The PDK used here is IHP SG13G2 with a modified .lib file: the timing, capacitance and power values were changed, while the .lef, .gds and wire RC files are unchanged. All results below are for the modified .lib, and differ from what the original PDK gives.

--- config.mk ---
export PLATFORM = ihp-sg13g2
export DESIGN_NAME = palette_arbiter_flat
export DESIGN_NICKNAME = d
export VERILOG_FILES = /design/src/rtl/palette_arbiter_pkg.sv /design/src/rtl/palette_arbiter_if.sv /design/src/rtl/palette_arbiter_rr_arbiter.sv /design/src/rtl/palette_arbiter.sv /design/src/flat_wrapper.sv
export SDC_FILE = /design/constraint.sdc
export NUM_CORES = 1
export LEC_CHECK = 0
export ABC_AREA = 1
export BUFFER_PORTS_ARGS = -buffer_cell sg13g2_buf_2
export CELL_PAD_IN_SITES_DETAIL_PLACEMENT = 0
export CELL_PAD_IN_SITES_GLOBAL_PLACEMENT = 1
export CORE_MARGIN = 22
export CORE_UTILIZATION = 45
export DETAILED_ROUTE_END_ITERATION = 7
export LIB_FILES = /design/modified/sg13g2_stdcell_typ_1p20V_25C.lib
export PLACE_DENSITY = 0.78
export SLEW_MARGIN = 5
export SYNTH_ARGS = -nofsm -noshare
export SYNTH_HDL_FRONTEND = slang
export SYNTH_SLANG_ARGS = --single-unit
--- constraint.sdc ---
create_clock -name Clk -period 2.8 [get_ports Clk]
set_clock_uncertainty 0.15 [all_clocks]
set_input_delay 0.28 -clock Clk [delete_from_list [all_inputs] [get_ports Clk]]
set_output_delay 0.28 -clock Clk [all_outputs]
set_load 0.02 [all_outputs]
--- src/rtl/palette_arbiter_pkg.sv ---
// Shared types and constants for the palette lookup arbiter: default colour
// table, RGB word type, FSM state encoding and a width helper.
package palette_pkg;

    localparam int DEF_CH_W = 4;
    localparam int RGB_W    = 3 * DEF_CH_W;
    localparam int PAL_N    = 16;

    typedef logic [RGB_W-1:0] rgb_t;
    typedef logic [5:0]       pal_addr_t;   // {bank[1:0], idx[3:0]} at default sizing

    typedef enum logic {
        INIT,
        RUN
    } fsm_t;

    // Loaded into every bank by the INIT sequencer; {red,green,blue}, red in MSBs.
    localparam rgb_t DEFAULT_PAL [PAL_N] = '{
        12'h000, 12'hFFF, 12'hF00, 12'h0F0,
        12'h00F, 12'hFF0, 12'h0FF, 12'hF0F,
        12'h888, 12'h444, 12'hF80, 12'h840,
        12'hFCA, 12'h08F, 12'h8F8, 12'hCCC
    };

    // Select/ID fields stay at least one bit wide even for a single bank.
    function automatic int clog2_min1(input int n);
        return (n <= 1) ? 1 : $clog2(n);
    endfunction

endpackage

--- src/rtl/palette_arbiter_if.sv ---
// Lookup, response and config bundle between sprite pipelines and the
// palette arbiter.
interface palette_if
    import palette_pkg::*;
#(
    parameter int NUM_REQ  = 4,
    parameter int NUM_BANK = 4,
    parameter int IDX_W    = 4,
    parameter int CH_W     = DEF_CH_W
);

    localparam int BANK_W = clog2_min1(NUM_BANK);
    localparam int ID_W   = clog2_min1(NUM_REQ);
    localparam int ADDR_W = BANK_W + IDX_W;
    localparam int PIX_W  = 3 * CH_W;

    logic [NUM_REQ-1:0]        req_valid;
    logic [NUM_REQ*BANK_W-1:0] req_bank;
    logic [NUM_REQ*IDX_W-1:0]  req_idx;
    logic [NUM_REQ-1:0]        req_ready;

    logic                      rsp_valid;
    logic [ID_W-1:0]           rsp_id;
    logic [PIX_W-1:0]          rsp_rgb;

    logic                      cfg_we;
    logic [ADDR_W-1:0]         cfg_addr;
    logic [PIX_W-1:0]          cfg_rgb;

    logic                      init_done;

    modport master (
        output req_valid, req_bank, req_idx, cfg_we, cfg_addr, cfg_rgb,
        input  req_ready, rsp_valid, rsp_id, rsp_rgb, init_done
    );

    modport slave (
        input  req_valid, req_bank, req_idx, cfg_we, cfg_addr, cfg_rgb,
        output req_ready, rsp_valid, rsp_id, rsp_rgb, init_done
    );

endinterface

--- src/rtl/palette_arbiter_rr_arbiter.sv ---
// Round-robin picker: first valid requester at or after ptr_i (wrapping)
// wins; returns a one-hot grant and its encoded index.
module rr_arbiter #(
    parameter int NUM_REQ = 4,
    parameter int ID_W    = 2
) (
    input  logic [NUM_REQ-1:0] valid_i,
    input  logic [ID_W-1:0]    ptr_i,
    output logic [NUM_REQ-1:0] grant_o,
    output logic [ID_W-1:0]    id_o,
    output logic               any_o
);

    logic            found_hi;
    logic [ID_W-1:0] pick_hi;
    logic            found_lo;
    logic [ID_W-1:0] pick_lo;

    // NOTE: every combinational output gets a default before any branch,
    // otherwise untaken paths would infer latches.
    always_comb begin
        found_hi = 1'b0;
        pick_hi  = '0;
        found_lo = 1'b0;
        pick_lo  = '0;
        // Descending scans leave the lowest matching index as the winner.
        for (int i = NUM_REQ - 1; i >= 0; i--) begin
            if (valid_i[i] && (ID_W'(i) >= ptr_i)) begin
                found_hi = 1'b1;
                pick_hi  = ID_W'(i);
            end
            if (valid_i[i] && (ID_W'(i) < ptr_i)) begin
                found_lo = 1'b1;
                pick_lo  = ID_W'(i);
            end
        end
    end

    always_comb begin
        any_o   = found_hi | found_lo;
        id_o    = found_hi ? pick_hi : pick_lo;
        grant_o = any_o ? (NUM_REQ'(1) << id_o) : '0;
    end

endmodule

--- src/rtl/palette_arbiter.sv ---
// Palette RAM shared by NUM_REQ sprite pipelines: default-load sequencer,
// round-robin lookup arbitration, 3-stage read pipeline and a config write port.
module palette_arbiter
    import palette_pkg::*;
#(
    parameter int NUM_REQ  = 4,
    parameter int NUM_BANK = 4,
    parameter int IDX_W    = 4,
    parameter int CH_W     = DEF_CH_W
) (
    input  logic     Clk,
    input  logic     Reset_n,
    palette_if.slave bus
);

    localparam int BANK_W = clog2_min1(NUM_BANK);
    localparam int ID_W   = clog2_min1(NUM_REQ);
    localparam int ADDR_W = BANK_W + IDX_W;
    localparam int PIX_W  = 3 * CH_W;
    localparam int DEPTH  = NUM_BANK * (2 ** IDX_W);

    localparam logic [ADDR_W-1:0] LAST_ADDR = ADDR_W'(DEPTH - 1);
    localparam logic [ADDR_W:0]   DEPTH_EXT = (ADDR_W + 1)'(DEPTH);
    localparam logic [ID_W-1:0]   LAST_ID   = ID_W'(NUM_REQ - 1);

    fsm_t              state_q, state_d;
    logic [ADDR_W-1:0] init_ptr_q, init_ptr_d;
    logic [ID_W-1:0]   rr_ptr_q, rr_ptr_d;
    logic              running;

    logic [NUM_REQ-1:0] arb_valid;
    logic [NUM_REQ-1:0] gnt;
    logic [ID_W-1:0]    gnt_id;
    logic               gnt_any;
    logic [BANK_W-1:0]  sel_bank;
    logic [IDX_W-1:0]   sel_idx;

    logic              s1_valid_q;
    logic [ID_W-1:0]   s1_id_q;
    logic [ADDR_W-1:0] s1_addr_q;
    logic              s2_valid_q;
    logic [ID_W-1:0]   s2_id_q;
    logic [PIX_W-1:0]  s2_rgb_q;
    logic              rsp_valid_q;
    logic [ID_W-1:0]   rsp_id_q;
    logic [PIX_W-1:0]  rsp_rgb_q;

    logic              wr_en;
    logic [ADDR_W-1:0] wr_addr;
    logic [PIX_W-1:0]  wr_data;
    logic [3:0]        pal_sel;
    logic [PIX_W-1:0]  ram_q [DEPTH];

    // ------------------------------------------------------------------
    // Default-load sequencer
    // ------------------------------------------------------------------
    always_comb begin
        state_d    = state_q;
        init_ptr_d = init_ptr_q;
        case (state_q)
            INIT: begin
                init_ptr_d = init_ptr_q + 1'b1;
                if (init_ptr_q == LAST_ADDR) begin
                    state_d    = RUN;
                    init_ptr_d = '0;
                end
            end
            RUN:     state_d = RUN;
            default: state_d = INIT;
        endcase
    end

    assign running = (state_q == RUN);

    // ------------------------------------------------------------------
    // Arbitration: no grants until the palette holds its defaults
    // ------------------------------------------------------------------
    assign arb_valid = running ? bus.req_valid : '0;

    rr_arbiter #(
        .NUM_REQ (NUM_REQ),
        .ID_W    (ID_W)
    ) u_rr_arbiter (
        .valid_i (arb_valid),
        .ptr_i   (rr_ptr_q),
        .grant_o (gnt),
        .id_o    (gnt_id),
        .any_o   (gnt_any)
    );

    always_comb begin
        sel_bank = '0;
        sel_idx  = '0;
        for (int i = 0; i < NUM_REQ; i++) begin
            if (gnt_id == ID_W'(i)) begin
                sel_bank = bus.req_bank[i*BANK_W +: BANK_W];
                sel_idx  = bus.req_idx[i*IDX_W +: IDX_W];
            end
        end
    end

    always_comb begin
        rr_ptr_d = rr_ptr_q;
        if (gnt_any) begin
            rr_ptr_d = (gnt_id == LAST_ID) ? '0 : gnt_id + 1'b1;
        end
    end

    // ------------------------------------------------------------------
    // Single RAM write port: sequencer during INIT, config port in RUN.
    // Config writes arriving during INIT are dropped, not queued.
    // ------------------------------------------------------------------
    always_comb begin
        pal_sel = 4'(init_ptr_q);
        wr_en   = 1'b0;
        wr_addr = init_ptr_q;
        wr_data = PIX_W'(DEFAULT_PAL[pal_sel]);
        if (!running) begin
            wr_en = 1'b1;
        end else if (bus.cfg_we && ({1'b0, bus.cfg_addr} < DEPTH_EXT)) begin
            wr_en   = 1'b1;
            wr_addr = bus.cfg_addr;
            wr_data = bus.cfg_rgb;
        end
    end

    // NOTE: the palette array and its read register carry no reset so they
    // map onto block RAM; INIT rewrites every entry after each reset anyway.
    // A read and a write to the same entry on one edge return the old word.
    always_ff @(posedge Clk) begin
        if (wr_en) begin
            ram_q[wr_addr] <= wr_data;
        end
        if ({1'b0, s1_addr_q} < DEPTH_EXT) begin
            s2_rgb_q <= ram_q[s1_addr_q];
        end else begin
            s2_rgb_q <= '0;
        end
    end

    // NOTE: state registers use non-blocking assignments so every flop
    // samples pre-edge values regardless of statement order.
    always_ff @(posedge Clk or negedge Reset_n) begin
        if (!Reset_n) begin
            state_q     <= INIT;
            init_ptr_q  <= '0;
            rr_ptr_q    <= '0;
            s1_valid_q  <= 1'b0;
            s1_id_q     <= '0;
            s1_addr_q   <= '0;
            s2_valid_q  <= 1'b0;
            s2_id_q     <= '0;
            rsp_valid_q <= 1'b0;
            rsp_id_q    <= '0;
            rsp_rgb_q   <= '0;
        end else begin
            state_q    <= state_d;
            init_ptr_q <= init_ptr_d;
            rr_ptr_q   <= rr_ptr_d;
            s1_valid_q <= gnt_any;
            if (gnt_any) begin
                s1_id_q   <= gnt_id;
                s1_addr_q <= {sel_bank, sel_idx};
            end
            s2_valid_q  <= s1_valid_q;
            s2_id_q     <= s1_id_q;
            rsp_valid_q <= s2_valid_q;
            // Response fields hold their last values on idle cycles.
            if (s2_valid_q) begin
                rsp_id_q  <= s2_id_q;
                rsp_rgb_q <= s2_rgb_q;
            end
        end
    end

    assign bus.req_ready = gnt;
    assign bus.rsp_valid = rsp_valid_q;
    assign bus.rsp_id    = rsp_id_q;
    assign bus.rsp_rgb   = rsp_rgb_q;
    assign bus.init_done = running;

    a_grant_onehot: assert property (@(posedge Clk) disable iff (!Reset_n)
        $onehot0(gnt));
    a_grant_on_valid: assert property (@(posedge Clk) disable iff (!Reset_n)
        ((gnt & ~bus.req_valid) == '0));

endmodule
--- src/flat_wrapper.sv ---
// flat-port wrapper written by rule: the top's interface ports become plain ports
module palette_arbiter_flat import palette_pkg::*;
#(
    parameter int NUM_REQ  = 4,
    parameter int NUM_BANK = 4,
    parameter int IDX_W    = 4,
    parameter int CH_W     = DEF_CH_W
)
  (Clk, Reset_n, bus_req_valid, bus_req_bank, bus_req_idx, bus_cfg_we, bus_cfg_addr, bus_cfg_rgb, bus_req_ready, bus_rsp_valid, bus_rsp_id, bus_rsp_rgb, bus_init_done);
  palette_if #(.NUM_REQ(NUM_REQ), .NUM_BANK(NUM_BANK), .IDX_W(IDX_W), .CH_W(CH_W)) bus_i ();
  input  logic Clk;
  input  logic Reset_n;
  input wire logic [$bits(bus_i.req_valid)-1:0] bus_req_valid;
  input wire logic [$bits(bus_i.req_bank)-1:0] bus_req_bank;
  input wire logic [$bits(bus_i.req_idx)-1:0] bus_req_idx;
  input wire logic [$bits(bus_i.cfg_we)-1:0] bus_cfg_we;
  input wire logic [$bits(bus_i.cfg_addr)-1:0] bus_cfg_addr;
  input wire logic [$bits(bus_i.cfg_rgb)-1:0] bus_cfg_rgb;
  output wire logic [$bits(bus_i.req_ready)-1:0] bus_req_ready;
  output wire logic [$bits(bus_i.rsp_valid)-1:0] bus_rsp_valid;
  output wire logic [$bits(bus_i.rsp_id)-1:0] bus_rsp_id;
  output wire logic [$bits(bus_i.rsp_rgb)-1:0] bus_rsp_rgb;
  output wire logic [$bits(bus_i.init_done)-1:0] bus_init_done;
  assign bus_i.req_valid = bus_req_valid;
  assign bus_i.req_bank = bus_req_bank;
  assign bus_i.req_idx = bus_req_idx;
  assign bus_i.cfg_we = bus_cfg_we;
  assign bus_i.cfg_addr = bus_cfg_addr;
  assign bus_i.cfg_rgb = bus_cfg_rgb;
  assign bus_req_ready = bus_i.req_ready;
  assign bus_rsp_valid = bus_i.rsp_valid;
  assign bus_rsp_id = bus_i.rsp_id;
  assign bus_rsp_rgb = bus_i.rsp_rgb;
  assign bus_init_done = bus_i.init_done;
  palette_arbiter #(.NUM_REQ(NUM_REQ), .NUM_BANK(NUM_BANK), .IDX_W(IDX_W), .CH_W(CH_W)) u_core (.Clk(Clk), .Reset_n(Reset_n), .bus(bus_i));
endmodule
--- ihp-sg13g2_excerpts/config.mk ---
# Excerpt of ihp-sg13g2/config.mk
# A value set with ?= is a default, which the design's own settings replace.
export DONT_USE_CELLS += \
sg13g2_lgcp_1 \
sg13g2_sighold \
sg13g2_slgcp_1 \
sg13g2_dfrbp_2
export MIN_ROUTING_LAYER    ?= Metal2
export MAX_ROUTING_LAYER    ?= Metal5
--- ihp-sg13g2_excerpts/tech.lef ---
# Excerpt of ihp-sg13g2/lef/sg13g2_tech.lef
LAYER Metal1
  TYPE ROUTING ;
  DIRECTION HORIZONTAL ;
  PITCH 0.42 ;
  WIDTH 0.16 ;
END Metal1
LAYER Metal2
  TYPE ROUTING ;
  DIRECTION VERTICAL ;
  PITCH 0.48 ;
  WIDTH 0.20 ;
END Metal2
LAYER Metal3
  TYPE ROUTING ;
  DIRECTION HORIZONTAL ;
  PITCH 0.42 ;
  WIDTH 0.20 ;
END Metal3
LAYER Metal4
  TYPE ROUTING ;
  DIRECTION VERTICAL ;
  PITCH 0.48 ;
  WIDTH 0.20 ;
END Metal4
LAYER Metal5
  TYPE ROUTING ;
  DIRECTION HORIZONTAL ;
  PITCH 0.42 ;
  WIDTH 0.20 ;
END Metal5
# Excerpt of ihp-sg13g2/lef/sg13g2_stdcell.lef
SITE CoreSite
  CLASS CORE ;
  SIZE 0.48 BY 3.78 ;
END CoreSite
--- ihp-sg13g2_excerpts/setRC.tcl ---
# Excerpt of ihp-sg13g2/setRC.tcl
# kohm/um and pF/um, for estimates until the routed wires are extracted.
set_layer_rc -layer Metal2 -resistance 2.53519E-03 -capacitance 1.69121E-04
set_layer_rc -layer Metal3 -resistance 1.54329E-03 -capacitance 1.82832E-04
set_layer_rc -layer Metal4 -resistance 6.31424E-04 -capacitance 1.66454E-04
set_layer_rc -layer Metal5 -resistance 6.84051E-04 -capacitance 8.57431E-05
set_wire_rc -signal -resistance 2.07259E-03 -capacitance 1.73072E-04
set_wire_rc -clock -resistance 2.48603E-03 -capacitance 1.44812E-04
--- ihp-sg13g2_excerpts/modified/cells.lib ---
/* modified .lib (not the original values) */
/* An excerpt, not the whole library; the values are the modified ones that the flow read. It holds,
   for a selection of cell families, the type with the most total area after synthesis (run 1). It
   also covers part of the worst setup path after synthesis (run 1). Delay tables are given for some
   arcs of that path, cut to the rows and columns near its slews and loads. Where several tables fit
   an arc's edges, the slowest sets its delay; tables that set no delay on this path are left out.
   Further tables are examples, with their first few index points only. Everything else is left out.
   */
/* /design/modified/sg13g2_stdcell_typ_1p20V_25C.lib (modified) */
library (sg13g2_stdcell_typ_1p20V_25C) {
  delay_model : table_lookup;
  capacitive_load_unit (1,pf);
  leakage_power_unit : "1pW";
  time_unit : "1ns";
  voltage_unit : "1V";
  input_threshold_pct_fall : 50;
  input_threshold_pct_rise : 50;
  nom_voltage : 1.2;
  output_threshold_pct_fall : 50;
  output_threshold_pct_rise : 50;
  slew_lower_threshold_pct_fall : 20;
  slew_lower_threshold_pct_rise : 20;
  slew_upper_threshold_pct_fall : 80;
  slew_upper_threshold_pct_rise : 80;
  power_lut_template (POWER_7x7ds1) {
    variable_1 : input_transition_time;
    variable_2 : total_output_net_capacitance;
  }
  lu_table_template (TIMING_DELAY_7x7ds1) {
    variable_1 : input_net_transition;
    variable_2 : total_output_net_capacitance;
  }
  power_lut_template (passive_POWER_7x1ds1) {
    variable_1 : input_transition_time;
  }
  cell (sg13g2_a21oi_1) {
    area : 9.072;
    cell_leakage_power : 106.464;
    pin (Y) {
      direction : "output";
      function : "!((A1*A2)+B1)";
      internal_power () {
        related_pin : "B1";
        rise_power (POWER_7x7ds1) {
          index_1 ("0.0186, 0.0966");
          index_2 ("0.001, 0.0234");
          values ( \
            "0.00255754, 0.00306783", \
            "0.00248975, 0.00278401" \
          );
        }
      }
    }
    pin (A1) {
      direction : "input";
      capacitance : 0.00406879;
    }
    pin (A2) {
      direction : "input";
      capacitance : 0.00411681;
    }
    pin (B1) {
      direction : "input";
      capacitance : 0.00388569;
    }
  }
  cell (sg13g2_a21oi_2) {
    area : 14.5152;
    pin (Y) {
      direction : "output";
      function : "!((A1*A2)+B1)";
      timing () {
        related_pin : "B1";
        timing_sense : negative_unate;
        timing_type : combinational;
        when : "(A1 * !A2)";
        cell_rise (TIMING_DELAY_7x7ds1) {
          index_1 ("0.0186, 0.0966");
          index_2 ("0.0468, 0.078");
          values ( \
            "0.120495, 0.182058", \
            "0.144455, 0.206177" \
          );
        }
      }
    }
    pin (A1) {
      direction : "input";
      capacitance : 0.0078476;
    }
    pin (A2) {
      direction : "input";
      capacitance : 0.00820838;
    }
    pin (B1) {
      direction : "input";
      capacitance : 0.00761415;
    }
  }
  cell (sg13g2_and2_1) {
    area : 9.072;
    cell_leakage_power : 85.3182;
    pin (X) {
      direction : "output";
      function : "(A*B)";
      timing () {
        related_pin : "A";
        timing_sense : positive_unate;
        timing_type : combinational;
        cell_rise (TIMING_DELAY_7x7ds1) {
          index_1 ("0.0186, 0.0966, 0.174");
          index_2 ("0.001, 0.0234, 0.039");
          values ( \
            "0.0583418, 0.118872, 0.157331", \
            "0.0866687, 0.148056, 0.186447", \
            "0.105258, 0.167372, 0.205962" \
          );
        }
      }
    }
    pin (A) {
      direction : "input";
      capacitance : 0.00320363;
    }
    pin (B) {
      direction : "input";
      capacitance : 0.00319551;
    }
  }
  cell (sg13g2_buf_16) {
    area : 45.36;
    pin (X) {
      direction : "output";
      function : "A";
      timing () {
        related_pin : "A";
        timing_sense : positive_unate;
        timing_type : combinational;
        cell_rise (TIMING_DELAY_7x7ds1) {
          index_1 ("0.0186, 0.0966, 0.174");
          index_2 ("0.001, 0.3744");
          values ( \
            "0.0419772, 0.0974565", \
            "0.0702075, 0.126582", \
            "0.0885195, 0.146406" \
          );
        }
      }
    }
    pin (A) {
      direction : "input";
      capacitance : 0.0160269;
    }
  }
  cell (sg13g2_buf_8) {
    area : 23.5872;
    cell_leakage_power : 360.199;
    pin (X) {
      direction : "output";
      function : "A";
    }
    pin (A) {
      direction : "input";
      capacitance : 0.00805183;
    }
  }
  cell (sg13g2_dfrbpq_1) {
    area : 48.9888;
    cell_leakage_power : 342.046;
    pin (Q) {
      direction : "output";
      function : "IQ";
      timing () {
        related_pin : "CLK";
        timing_sense : non_unate;
        timing_type : rising_edge;
        cell_rise (TIMING_DELAY_7x7ds1) {
          index_1 ("0.0186, 0.0966, 0.174");
          index_2 ("0.001, 0.0234, 0.039");
          values ( \
            "0.131302, 0.186107, 0.222492", \
            "0.162862, 0.21815, 0.254633", \
            "0.184424, 0.23961, 0.276084" \
          );
        }
      }
    }
    pin (CLK) {
      direction : "input";
      capacitance : 0.00310204;
      internal_power () {
        rise_power (passive_POWER_7x1ds1) {
          index_1 ("0.0186, 0.0966");
          values ( \
            "0.00773276, 0.00746235" \
          );
        }
      }
    }
    pin (D) {
      direction : "input";
      capacitance : 0.00158997;
    }
    pin (RESET_B) {
      direction : "input";
      capacitance : 0.00569706;
    }
    ff (IQ,IQN) {
      clear : "RESET_B'";
      clocked_on : "CLK";
      next_state : "D";
    }
  }
  cell (sg13g2_inv_1) {
    area : 5.4432;
    cell_leakage_power : 54.8128;
    pin (Y) {
      direction : "output";
      function : "!(A)";
    }
    pin (A) {
      direction : "input";
      capacitance : 0.00367034;
    }
  }
  cell (sg13g2_inv_2) {
    area : 7.2576;
    pin (Y) {
      direction : "output";
      function : "!(A)";
      timing () {
        related_pin : "A";
        timing_sense : negative_unate;
        timing_type : combinational;
        cell_fall (TIMING_DELAY_7x7ds1) {
          index_1 ("0.0186, 0.0966");
          index_2 ("0.001, 0.0468");
          values ( \
            "0.0218015, 0.0903003", \
            "0.0431148, 0.147734" \
          );
        }
      }
    }
    pin (A) {
      direction : "input";
      capacitance : 0.00726385;
    }
  }
  cell (sg13g2_mux2_1) {
    area : 18.144;
    cell_leakage_power : 201.998;
    pin (X) {
      direction : "output";
      function : "(!S*A0)+(S*A1)";
      timing () {
        related_pin : "S";
        timing_sense : negative_unate;
        timing_type : combinational;
        when : "(A0 * !A1)";
        cell_fall (TIMING_DELAY_7x7ds1) {
          index_1 ("0.0186, 0.0966, 0.174");
          index_2 ("0.001, 0.0234, 0.039");
          values ( \
            "0.0914806, 0.135091, 0.158935", \
            "0.113515, 0.157078, 0.181002", \
            "0.127556, 0.171041, 0.195064" \
          );
        }
      }
    }
    pin (A0) {
      direction : "input";
      capacitance : 0.00289177;
    }
    pin (A1) {
      direction : "input";
      capacitance : 0.00299999;
    }
    pin (S) {
      direction : "input";
      capacitance : 0.00525232;
    }
  }
  cell (sg13g2_nand2_1) {
    area : 7.2576;
    cell_leakage_power : 78.8082;
    pin (Y) {
      direction : "output";
      function : "!(A*B)";
    }
    pin (A) {
      direction : "input";
      capacitance : 0.00265506;
    }
    pin (B) {
      direction : "input";
      capacitance : 0.00273987;
    }
  }
  cell (sg13g2_nand2_2) {
    area : 10.8864;
    pin (Y) {
      direction : "output";
      function : "!(A*B)";
      timing () {
        related_pin : "A";
        timing_sense : negative_unate;
        timing_type : combinational;
        cell_fall (TIMING_DELAY_7x7ds1) {
          index_1 ("0.0186, 0.0966, 0.174");
          index_2 ("0.001, 0.0468, 0.078");
          values ( \
            "0.0313677, 0.14519, 0.220333", \
            "0.0549905, 0.19197, 0.268026", \
            "0.0683191, 0.232603, 0.313324" \
          );
        }
      }
    }
    pin (A) {
      direction : "input";
      capacitance : 0.00514429;
    }
    pin (B) {
      direction : "input";
      capacitance : 0.00525608;
    }
  }
  cell (sg13g2_nor2_1) {
    area : 7.2576;
    cell_leakage_power : 68.8265;
    pin (Y) {
      direction : "output";
      function : "!(A+B)";
      internal_power () {
        related_pin : "B";
        rise_power (POWER_7x7ds1) {
          index_1 ("0.0186, 0.0966");
          index_2 ("0.001, 0.0234, 0.039");
          values ( \
            "0.00173909, 0.00206437, 0.00206633", \
            "0.00167415, 0.00186717, 0.00189482" \
          );
        }
      }
    }
    pin (A) {
      direction : "input";
      capacitance : 0.0040137;
    }
    pin (B) {
      direction : "input";
      capacitance : 0.00385316;
    }
  }
  cell (sg13g2_nor2_2) {
    area : 10.8864;
    pin (Y) {
      direction : "output";
      function : "!(A+B)";
      timing () {
        related_pin : "A";
        timing_sense : negative_unate;
        timing_type : combinational;
        cell_rise (TIMING_DELAY_7x7ds1) {
          index_1 ("0.0186, 0.0966, 0.174");
          index_2 ("0.0234, 0.039");
          values ( \
            "0.103017, 0.147013", \
            "0.132791, 0.177559", \
            "0.155908, 0.203288" \
          );
        }
      }
    }
    pin (A) {
      direction : "input";
      capacitance : 0.00766038;
    }
    pin (B) {
      direction : "input";
      capacitance : 0.0073977;
    }
  }
  cell (sg13g2_o21ai_1) {
    area : 9.072;
    cell_leakage_power : 96.2464;
    pin (Y) {
      direction : "output";
      function : "!((A1+A2)*B1)";
      timing () {
        related_pin : "A1";
        timing_sense : negative_unate;
        timing_type : combinational;
        cell_rise (TIMING_DELAY_7x7ds1) {
          index_1 ("0.0186, 0.0966");
          index_2 ("0.001, 0.0234, 0.039");
          values ( \
            "0.0828835, 0.277297, 0.41042", \
            "0.118232, 0.31748, 0.450953" \
          );
        }
      }
    }
    pin (A1) {
      direction : "input";
      capacitance : 0.00455159;
    }
    pin (A2) {
      direction : "input";
      capacitance : 0.00450981;
    }
    pin (B1) {
      direction : "input";
      capacitance : 0.004333;
    }
  }
  cell (sg13g2_or2_1) {
    area : 9.072;
    cell_leakage_power : 93.0649;
    pin (X) {
      direction : "output";
      function : "(A+B)";
      timing () {
        related_pin : "A";
        timing_sense : positive_unate;
        timing_type : combinational;
        cell_rise (TIMING_DELAY_7x7ds1) {
          index_1 ("0.0186, 0.0966, 0.174");
          index_2 ("0.001, 0.0234, 0.039");
          values ( \
            "0.0450934, 0.0978728, 0.132619", \
            "0.0748243, 0.128022, 0.162811", \
            "0.0939976, 0.147891, 0.182647" \
          );
        }
      }
    }
    pin (A) {
      direction : "input";
      capacitance : 0.00259219;
    }
    pin (B) {
      direction : "input";
      capacitance : 0.00241198;
    }
  }
  cell (sg13g2_tiehi) {
    area : 7.2576;
    cell_leakage_power : 63.292;
    pin (L_HI) {
      direction : "output";
      function : "1";
    }
  }
  cell (sg13g2_xnor2_1) {
    area : 14.5152;
    cell_leakage_power : 175.29;
    pin (Y) {
      direction : "output";
      function : "!(A^B)";
      timing () {
        related_pin : "A";
        timing_sense : non_unate;
        timing_type : combinational;
        cell_rise (TIMING_DELAY_7x7ds1) {
          index_1 ("0.0186, 0.0966");
          index_2 ("0.001, 0.0234");
          values ( \
            "0.0603797, 0.206921", \
            "0.090951, 0.242627" \
          );
        }
      }
    }
    pin (A) {
      direction : "input";
      capacitance : 0.00635262;
    }
    pin (B) {
      direction : "input";
      capacitance : 0.00574979;
    }
  }
}
Results with the modified .lib:
-- The excerpt's cells in the synthesized netlist (run 1)
- cells by type (cell type ; count ; area of all instances (sq um)):
    dfrbpq_1 ; 816 ; 39974.9
    a21oi_1 ; 1175 ; 10659.6
    nor2_1 ; 696 ; 5051.3
    mux2_1 ; 168 ; 3048.2
    nand2_1 ; 372 ; 2699.8
    buf_8 ; 74 ; 1745.5
    inv_1 ; 284 ; 1545.9
    o21ai_1 ; 151 ; 1369.9
    nor2_2 ; 19 ; 206.8
    nand2_2 ; 14 ; 152.4
    and2_1 ; 12 ; 108.9
    a21oi_2 ; 7 ; 101.6
    xnor2_1 ; 5 ; 72.6
    inv_2 ; 9 ; 65.3
    buf_16 ; 1 ; 45.4
    or2_1 ; 3 ; 27.2
    tiehi ; 1 ; 7.3
    other types (15) ; 759 ; 8111.4
    total ; 4566 ; 74993.8

-- Worst setup path after synthesis (run 1), arc by arc
Ideal clock, no wire load.
- path kind: input to register
- arrival at the input port: 0.2800 ns
- arc by arc (cell type ; pins ; transitions ; input transition (ns) ; load (pF) ; cell delay (ns) ; output arrival (ns)):
    nand2_2 ; B->Y ; rise->fall ; 0.0000 ; 0.0079 ; 0.0480 ; 0.3280
    buf_8 ; A->X ; fall->fall ; 0.0601 ; 0.0388 ; 0.0722 ; 0.4001
    nand2_2 ; A->Y ; fall->rise ; 0.0234 ; 0.0074 ; 0.0351 ; 0.4352
    inv_2 ; A->Y ; rise->fall ; 0.0326 ; 0.0109 ; 0.0418 ; 0.4770
    a21oi_2 ; B1->Y ; fall->rise ; 0.0315 ; 0.0596 ; 0.1498 ; 0.6268
    inv_8 ; A->Y ; rise->fall ; 0.1826 ; 0.0309 ; 0.0728 ; 0.6996
    nor2_2 ; A->Y ; fall->rise ; 0.0538 ; 0.0252 ; 0.1215 ; 0.8211
    nand2_2 ; A->Y ; rise->fall ; 0.1207 ; 0.0363 ; 0.1714 ; 0.9924
    inv_8 ; A->Y ; fall->rise ; 0.1457 ; 0.0532 ; 0.0834 ; 1.0759
    buf_16 ; A->X ; rise->rise ; 0.0689 ; 0.0440 ; 0.0666 ; 1.1425
    mux2_1 ; S->X ; rise->fall ; 0.0203 ; 0.0016 ; 0.0931 ; 1.2356
- arrival: 1.2356 ns
- data required time: 2.5508 ns
- setup slack: 1.3152 ns

Results with the modified .lib:
==> impl_metrics.py, run 1 <==
metrics = {
    "grt": {
        "grt_max_degree": 17,
        "antenna_found_initial": 1,
        "grt_pass1_vias": 33500,
        "grt_usage_pct": 10.4,
        "gr-total-overflow": 0,
        "grt_pass1_wl_um": 246000,
    },
    "worst_setup_path": {
        "critPathMaxFanout": 8,
        "end_kind": "flop",
        "rr_endpoint": "u_core.ram_q[15][2]",
        "r2r_start": "u_core.init_ptr_q[0]",
        "r2r_slack_ns": 0.55,
        "cp_data_arrival_time_ns": 2.25,
        "cp.required_ns": 2.80,
        "path_class": "reg2reg",
        "reg2reg_depth": 11,
        "cp-start-kind": "flop",
    },
    "logic_synthesis": {
        "synth_cell_types": 32,
        "ys_seq_elements": 816,
        "synth_top_area_cell": "dfrbpq_1",
        "synthTopCellsByArea": "dfrbpq_1, a21oi_1, nor2_1",
        "synth_area_per_cell_um2": 16.4,
        "synthesis.area_mm2": 0.0750,
        "synth_top_area_share_pct": 53.3,
        "synthCells": 4566,
        "ys_seq_area_share_pct": 53.3,
        "ys_warn_count": 1,
    },
    "clock_tree": {
        "cts.sinks": 816,
        "cts_tree": "done",
        "clockBufferDepth": 3,
        "clk_pin_slew_ns": 0.02,
        "cts_repair_resize_count": 0,
        "cts-buffers-inserted": 119,
        "htreeDepth": 4,
        "cts_setup_buffers": 0,
        "clock_latency_ns": 0.26,
        "cts-root-buf": "buf_16",
    },
    "drt": {
        "num_vias": 33200,
        "wl_um": 166000,
        "ant_nets": 0,
        "wl_per_cell_um": 28.7,
        "initialDrtViolationCount": 1521,
        "drt_pre_antenna_iters": 5,
        "drc": 0,
        "avgViaCountPerCell": 5.74,
    },
    "min_path": {
        "min_to": "u_core.s2_valid_q",
        "hold_start": "u_core.s1_valid_q",
        "hold_class": "reg2reg",
        "hold_depth": 0,
    },
    "timing": {
        "min_period_ns": 2.25,
        "worstMarginPinSlew_ns": 0.801,
        "fanout_violations": 1,
        "setup_ws_ns": 0.554,
        "slew_viol_final": 0,
        "period_share_pct": 80.2,
        "tns_ns": 0,
        "relSlewSlack_pct": 68.0,
        "hold_viol_final": 0,
        "rsz0062_at_grt": "no",
        "finalSetupViolCount": 0,
        "max_freq_mhz": 445,
    },
    "pwr": {
        "p_seq_share_pct": 49.9,
        "switching_share_pct": 17.7,
        "internal-power_w": 0.0176,
        "pwr-share-comb_pct": 0.8,
        "irDropWorstVdd_mv": 13.2,
        "p_leak_nw": 5450,
        "p_switching_w": 0.00377,
        "power.clock.fraction_pct": 49.3,
        "p_per_area_mw_per_mm2": 246,
    },
    "die": {
        "initial_core_util_pct": 45.4,
        "tap_cells": 0,
        "pin_count": 69,
        "die_w_um": 452,
        "rows": 107,
        "die_h_um": 452,
        "coreArea_mm2": 0.165,
        "dieArea_mm2": 0.205,
    },
    "layout": {
        "layout_common_cells": "a21oi_1, dfrbpq_1, tiehi, nor2_1, buf_1",
        "final_common_cell": "a21oi_1",
        "layout.nets": 5813,
        "syn_to_final_growth_pct": 15.7,
        "drive_gt1_share_pct": 6.50,
    },
    "outcome": {
        "outcome": "finished, violations left",
        "violations": "max-fanout violations",
    },
    "placement": {
        "portBuffers": 68,
        "hpwlAfterDp_um": 129000,
        "pre_cts_slack_ns": 0.447,
        "place_congestion": 0.487,
    },
    "job": {
        "max-cap-violations": 0,
    },
}
[metrics by stage]
stage                     power, W  utilization [%]  instances  area [um2]  hold WS (ns)
after floorplan             0.0108                -       5345       80700       0.00400
after global placement      0.0109             48.9       5637       80800        0.0133
after detailed placement    0.0109             48.9       5637       80800        0.0103
after CTS                   0.0214             52.6       5772       86700        0.0124
after global routing        0.0218             52.6       5772       86700        0.0214
final                       0.0214             52.6       5779       86800        0.0152
[timing repair]
item	4_1_cts	5_1_grt
setup endpoints to repair	0	0
endpoints found under the hold margin	12	0
hold buffers	6	0
[synth_stat cells]
cell type and n:
dfrbpq_1 816, buf_8 74, nor2_1 696, nand2_1 372, buf_1 91, buf_4 116
a21oi_2 7, nor3_1 3, nand2b_1 166, nand2_2 14, nand3_1 97, a21o_1 30
xnor2_1 5, or3_1 2, a22oi_1 68, a21oi_1 1175, tiehi 1, a221oi_1 1
nor2_2 19, xor2_1 1, mux2_1 168, inv_2 9, o21ai_1 151, nor2b_1 7
buf_16 1, nand2b_2 1, inv_4 14, and2_1 12, inv_1 284, buf_2 109
inv_8 53, or2_1 3
[metal layers]
metal   GRT usage, %  up-vias  wire length, um
Metal1             -    17300                -
Metal2          23.8    15300            81700
Metal3          18.2      576            79700
Metal4         0.113       11             4580
Metal5        0.0232        -              186
[final cells by class]
type,instances,area [um2]
Fill cell,9286,78300
Sequential cell,816,40000
Multi-Input combinational cell,2998,27200
Clock buffer,129,5850
Tie cell,780,5660
Timing Repair Buffer,689,5350
Inverter,360,2730
Antenna cell,7,38.1
[state kept, by name, indices dropped and copies added (netlist names), 2 cells and up]
| register | cells |
|---|---|
| u_core.s2_rgb_q | 12 |
| u_core.s2_id_q | 2 |
| u_core.rr_ptr_q | 2 |
| u_core.s1_addr_q | 6 |
| u_core.bus.rsp_rgb | 12 |
| u_core.init_ptr_q | 6 |
| u_core.bus.rsp_id | 2 |
| u_core.s1_id_q | 2 |
| u_core.ram_q | 768 |
[critical path, cell delays in order, from the launching register on]
cell	delay, ns
dfrbpq_1	0.23
inv_2	0.12
a22oi_1	0.23
o21ai_1	0.13
buf_1	0.13
nor2_2	0.33
nand2_1	0.38
inv_8	0.09
buf_2	0.11
buf_1	0.13
nor2_1	0.06
a21oi_1	0.05
[how the worst max path moves through the flow]
stage               slack [ns]  cells after the start                  from                   to
global placement          0.42                      8            bus_cfg_we   u_core.ram_q[0][8]
detailed placement        0.45                      8            bus_cfg_we   u_core.ram_q[5][8]
floorplan                 1.32                     11            bus_cfg_we   u_core.ram_q[4][6]
finish                    0.55                     11  u_core.init_ptr_q[0]  u_core.ram_q[15][2]
global route              0.35                     13   u_core.s1_addr_q[0]  u_core.s2_rgb_q[10]
CTS                       0.52                     13   u_core.s1_addr_q[0]  u_core.s2_rgb_q[10]
[logic make-up after synthesis]
group / synth area share, %
muxes: 4.06
buffers and inverters: 10.5
DFF: 53.3
xor gates and xnor gates: 0.116
AOI/OAI and AO/OA: 17.7
and+or+nand+nor: 14.4
other: 0.00968
[power by group through the flow]
stage               logic (W)  clock network [W]  registers [W]
detailed placement   0.000154                  0         0.0107
finish               0.000180             0.0105         0.0107
global placement     0.000154                  0         0.0107
global route         0.000208             0.0110         0.0107
CTS                  0.000160             0.0106         0.0107
floorplan            0.000119                  0         0.0107
Power figures use the tool's default switching activity.
==> run 2: changes to the inputs <==
clock period = 2.12 ns   (was 2.8 ns; I/O delays follow)
Results with the modified .lib:
==> run 2 against run 1 <==
Against the previous run:
- the flow still finishes with violations (max-fanout violations)
- via count increased by 0.87%
- die area unchanged
- clock power increased by 32%
- critical path type unchanged
- largest cell class unchanged
- largest power group unchanged
==> impl_metrics.py, run 2 (synthesis results as in run 1) <==
metrics = {
    "layout": {
        "final_common_cell": "a21oi_1",
        "drive_gt1_share_pct": 7.66,
        "multi_input_area_mm2": 0.0272,
        "syn_to_final_growth_pct": 16.8,
        "layout_common_cells": "a21oi_1, dfrbpq_1, tiehi, nor2_1, buf_1",
        "utilization_pct": 53.1,
        "antenna_cells": 0,
        "layout.nets": 5874,
        "top_register": "u_core.ram_q",
        "fillCellCount": 9298,
        "largest_reg_flops": 768,
        "register_area_mm2": 0.0400,
    },
    "grt": {
        "gr-total-overflow": 0,
        "grt_usage_pct": 10.5,
        "grt_max_degree": 17,
        "antenna_found_initial": 2,
        "grt_pass1_vias": 33900,
        "grt_pass1_wl_um": 247000,
    },
    "clock_tree": {
        "cts.sinks": 816,
        "clock_latency_ns": 0.26,
        "cts-buffers-inserted": 119,
        "clockBufferDepth": 3,
        "htreeDepth": 4,
        "clk_pin_slew_ns": 0.02,
        "cts-root-buf": "buf_16",
        "cts_tree": "done",
    },
    "min_path": {
        "hold_start": "u_core.s1_valid_q",
        "hold_class": "reg2reg",
    },
    "drt": {
        "ant_nets": 0,
        "initialDrtViolationCount": 1886,
        "metal2Wirelength_um": 79500,
        "wl_per_cell_um": 28.5,
        "num_vias": 33500,
        "dr_wl_metal3_um": 81600,
        "drc": 0,
        "avgViaCountPerCell": 5.74,
        "wl_metal4_um": 5120,
        "wl_um": 166000,
        "drt_pre_antenna_iters": 6,
    },
    "worst_setup_path": {
        "critPathMaxFanout": 8,
        "r2r_start": "u_core.bus.init_done",
        "end_kind": "flop",
        "cp-start-kind": "flop",
        "cp_data_arrival_time_ns": 1.93,
        "path_class": "reg2reg",
        "cp.required_ns": 2.12,
        "critPathLaunch": "u_core.bus.init_done",
    },
    "pwr": {
        "p_per_area_mw_per_mm2": 322,
        "p_leak_nw": 5390,
        "irDropWorstVdd_mv": 9.45,
    },
    "timing": {
        "hold_viol_final": 0,
        "slew_viol_final": 0,
        "tns_ns": 0,
        "min_period_ns": 1.93,
        "fanout_violations": 1,
        "rsz0062_at_grt": "no",
        "setup_ws_ns": 0.187,
        "relSlewSlack_pct": 81.8,
        "finalSetupViolCount": 0,
        "period_share_pct": 91.2,
        "max_freq_mhz": 517,
        "worstMarginPinSlew_ns": 0.455,
    },
    "die": {
        "initial_core_util_pct": 45.4,
        "dieArea_mm2": 0.205,
        "tap_cells": 0,
        "coreArea_mm2": 0.165,
        "rows": 107,
        "pin_count": 69,
        "die_w_um": 452,
        "die_h_um": 452,
    },
    "placement": {
        "portBuffers": 68,
        "pre_cts_slack_ns": 0.0126,
        "place_congestion": 0.479,
        "hpwlAfterDp_um": 128000,
    },
    "outcome": {
        "outcome": "finished, violations left",
        "violations": "max-fanout violations",
    },
    "job": {
        "max-cap-violations": 0,
    },
}
[run 2: area by class of cell]
class | instances | area share [%]
inverters | 360 | 3.11
multi-input cells | 2998 | 31.0
repair buffers | 750 | 7.10
tie cells | 780 | 6.46
flip-flops and latches | 816 | 45.6
clock buffers | 129 | 6.68
[run 2: layer usage]
metal / vias up / share of wire, % / GRT usage (%)
Metal1: 17400 / - / -
Metal4: 14 / 3.1 / 0.209
Metal2: 15400 / 48 / 23.3
Metal3: 623 / 49 / 18.8
Metal5: - / 0.037 / 0
[run 2: repair_timing]
action	4_1_cts	5_1_grt
hold buffers	13	0
endpoints found under the hold margin	9	0
setup endpoints to repair	0	24
setup buffers	0	2
resized for setup	0	2
[run 2: report_power, final]
part / total (W) / switching, W / internal [W]
clock: 0.0139 / 0.00479 / 0.00912
sequential: 0.0141 / 0 / 0.0141
combinational: 0.000240 / 0.000205 / 0.0000344
total: 0.0282 / 0.00499 / 0.0232
[run 2: worst max-delay path, cell delays in order, from the launching register on]
cell,delay (ns)
dfrbpq_1,0.20
nand2_2,0.18
buf_1,0.11
nand2b_1,0.06
nand2b_2,0.12
inv_2,0.08
nand2_2,0.09
nor2_2,0.18
nand2_1,0.30
inv_8,0.11
buf_1,0.14
nor2_1,0.06
a21oi_1,0.05
[run 2: through the flow]
step | hold slack [ns] | instance area [um2] | power (W) | std cells
final | 0.0158 | 87600 | 0.0282 | 5833
after detailed placement | 0.0130 | 81500 | 0.0144 | 5689
after global placement | 0.0112 | 81500 | 0.0144 | 5689
after CTS | 0.00682 | 87600 | 0.0282 | 5831
after floorplan | 0.00400 | 80700 | 0.0143 | 5345
after global routing | 0.00148 | 87600 | 0.0288 | 5833
[run 2: path summary, 6_finish.rpt]
path                                          to  slack [ns]  depth (start not counted)
hold / removal                 u_core.s2_valid_q        0.02                          0
hold reg to reg                u_core.s2_valid_q        0.02                          0
min in group asynchronous   u_core.init_ptr_q[3]        0.26                          2
setup reg to reg            u_core.ram_q[19][11]        0.19                         12
max in group asynchronous  u_core.bus.rsp_rgb[2]        1.16                          4
setup / recovery            u_core.ram_q[19][11]        0.19                         12
==> run 3: changes to the inputs <==
ABC_AREA = not set   (was 1)
CTS_CLUSTER_DIAMETER = 50   (was not set)
PLACE_DENSITY = 0.74   (was 0.78)
Results with the modified .lib:
==> run 3 against run 2 <==
Against the previous run:
- the flow still finishes with violations (max-fanout violations)
- global-route usage down 0.56 points
- worst hold slack got worse by 0.0068 ns
- non-clock buffer count fell by 298
- die area down 5.5%
- cell count is 36% lower
- critical path depth down 3
- final area shrank 2.2%
- sequential cell count stayed put
- largest cell class unchanged
- largest power group is now the clock network
==> impl_metrics.py, run 3 <==
metrics = {
    "layout": {
        "antenna_cells": 0,
        "finalNonFillerCells": 3705,
        "largest_reg_flops": 768,
        "layout_common_cells": "dfrbpq_1, mux2_1, tiehi, buf_1, mux4_1",
        "fillCellCount": 7555,
        "layout.nets": 3683,
        "top_register": "u_core.ram_q",
        "drive_gt1_share_pct": 14.6,
        "syn_to_final_growth_pct": 21.7,
        "final_common_cell": "dfrbpq_1",
    },
    "logic_synthesis": {
        "ys_seq_area_share_pct": 56.8,
        "synth_commonest_cells": "dfrbpq_1, mux2_1, mux4_1",
        "ys_seq_elements": 816,
        "synth_cell_types": 38,
        "ys_warn_count": 1,
        "synthesis.area_mm2": 0.0704,
        "synth_top_area_cell": "dfrbpq_1",
        "synth_top_area_share_pct": 56.8,
        "synth_area_per_cell_um2": 28.1,
        "synthCells": 2501,
        "synthTopCellsByArea": "dfrbpq_1, mux2_1, mux4_1",
        "yosys.cell_count.top_type": "dfrbpq_1",
        "ys.flop_type": "dfrbpq_1",
    },
    "worst_setup_path": {
        "cp_data_arrival_time_ns": 1.89,
        "critPathLaunch": "u_core.init_ptr_q[3]",
        "r2r_start": "u_core.init_ptr_q[3]",
        "r2r_slack_ns": 0.27,
        "slowest_stage": "dfrbpq_1",
        "path_common_cell": "buf_1",
        "end_kind": "flop",
        "critPathMaxFanout": 8,
        "critPathMaxStageDelay_ns": 0.22,
        "path_class": "reg2reg",
        "cp-start-kind": "flop",
        "cp.required_ns": 2.15,
        "crit_chain": "buf_1 > nand2_1 > o21ai_1 > xnor2_1 > o21ai_1 > buf_2 > buf_1 > buf_1 > mux2_1",
        "critPathBufInv": 4,
        "cp_top_family": "buffers and inverters",
    },
    "clock_tree": {
        "clockBufferDepth": 4,
        "cts-buffers-inserted": 174,
        "cts.sinks": 816,
        "clk_pin_slew_ns": 0.02,
        "clock_latency_ns": 0.29,
        "htreeDepth": 5,
        "cts_tree": "done",
        "cts-root-buf": "buf_16",
    },
    "die": {
        "pin_count": 69,
        "initial_core_util_pct": 45.3,
        "rows": 104,
        "tap_cells": 0,
        "die_w_um": 440,
        "coreArea_mm2": 0.155,
        "die_h_um": 440,
        "dieArea_mm2": 0.193,
    },
    "placement": {
        "portBuffers": 68,
        "place_congestion": 0.485,
        "place_inst": 3455,
        "hpwlAfterDp_um": 115000,
    },
    "grt": {
        "grt_pass1_wl_um": 216000,
        "grt_pass1_vias": 25300,
        "antenna_found_initial": 1,
        "gr-total-overflow": 0,
        "grt_max_degree": 17,
        "grt_usage_pct": 9.90,
    },
    "timing": {
        "max_freq_mhz": 539,
        "period_share_pct": 87.5,
        "slew_viol_final": 0,
        "worstMarginPinSlew_ns": 0.572,
        "relSlewSlack_pct": 77.2,
        "tns_ns": 0,
        "hold_viol_final": 0,
        "fanout_violations": 1,
        "finalSetupViolCount": 0,
        "min_period_ns": 1.85,
        "rsz0062_at_grt": "no",
    },
    "drt": {
        "drt_pre_antenna_iters": 5,
        "wl_um": 150000,
        "initialDrtViolationCount": 1165,
        "ant_nets": 0,
        "num_vias": 22900,
        "avgViaCountPerCell": 6.17,
        "wl_per_cell_um": 40.4,
        "drc": 0,
    },
    "outcome": {
        "outcome": "finished, violations left",
        "violations": "max-fanout violations",
    },
    "pwr": {
        "p_leak_nw": 5060,
        "p_total_w": 0.0339,
        "irDropWorstVdd_mv": 22.8,
        "p_per_area_mw_per_mm2": 396,
    },
    "min_path": {
        "hold_class": "reg2reg",
        "hold_start": "u_core.s1_valid_q",
    },
    "job": {
        "max-cap-violations": 0,
    },
}
-- run 3: worst reg2reg max path, delay by kind of cell, from the launching register on --
kind                      cells  stage delay, ns
muxes                         1            0.09
and+or+nand+nor               1            0.15
xor gates and xnor gates      1            0.11
DFF                           1            0.22
AOI/OAI and AO/OA             2            0.32
buffers and inverters         4            0.72
-- run 3: where the power goes --
part	switching (W)	internal, W	total, W
logic	0.000218	0.0000351	0.000254
clock network	0.00574	0.0138	0.0195
registers	0.000000526	0.0141	0.0141
-- run 3: cell type report --
cell class	instances	area, um2	area share (%)
inverter	19	109	0.127
clock inverter	31	269	0.314
timing repair buffer	452	4300	5.02
tie	780	5660	6.61
multi-input combinational	1391	26500	30.9
clock buffer	216	8850	10.3
sequential	816	40000	46.7
-- run 3: what timing repair did --
action	in CTS	in global routing
hold buffers	2	0
endpoints found under the setup margin	0	7
resized for setup	0	0
endpoints found under the hold margin	2	0
setup buffers	0	1
-- run 3: cells by family (layout without fill, tap and decap cells) --
| group | Yosys count | after routing | synth area share (%) |
|---|---|---|---|
| flops | 816 | 816 | 56.8 |
| mux | 1023 | 1023 | 32.4 |
| xor+xnor | 8 | 8 | 0.165 |
| simple gates | 245 | 245 | 3.28 |
| buf+inv | 293 | 718 | 5.59 |
| other cells | 1 | 780 | 0.0103 |
| compound gates | 115 | 115 | 1.77 |
-- run 3: final timing paths --
path                                         end  cells after the start
min in group asynchronous    u_core.s1_addr_q[3]                      1
min reg2reg                    u_core.s2_valid_q                      0
max reg2reg                 u_core.ram_q[63][10]                      9
max                         u_core.ram_q[63][10]                      9
min                            u_core.s2_valid_q                      0
max in group asynchronous  u_core.bus.rsp_rgb[5]                      3
-- run 3: per-layer routing --
layer / routed length (um) / share of wire [%] / global-route usage (%) / vias to the layer above
Metal4: 3050 / 2.0 / 0.164 / 7
Metal3: 67800 / 45 / 16.3 / 373
Metal1: - / - / - / 11600
Metal5: 24 / 0.016 / 0 / -
Metal2: 78800 / 53 / 23.9 / 10900
-- run 3: stage by stage --
step | cell area (um2) | worst slack [ns] | util, % | hold WS [ns]
floorplan | 76100 | 0.810 | - | 0.00400
global placement | 76500 | 0.180 | 49.2 | 0.00545
detailed placement | 76500 | 0.150 | 49.2 | 0.00451
CTS | 85600 | 0.126 | 55.1 | 0.000365
global route | 85700 | 0.136 | 55.2 | 0.00568
finish | 85700 | 0.266 | 55.2 | 0.00901
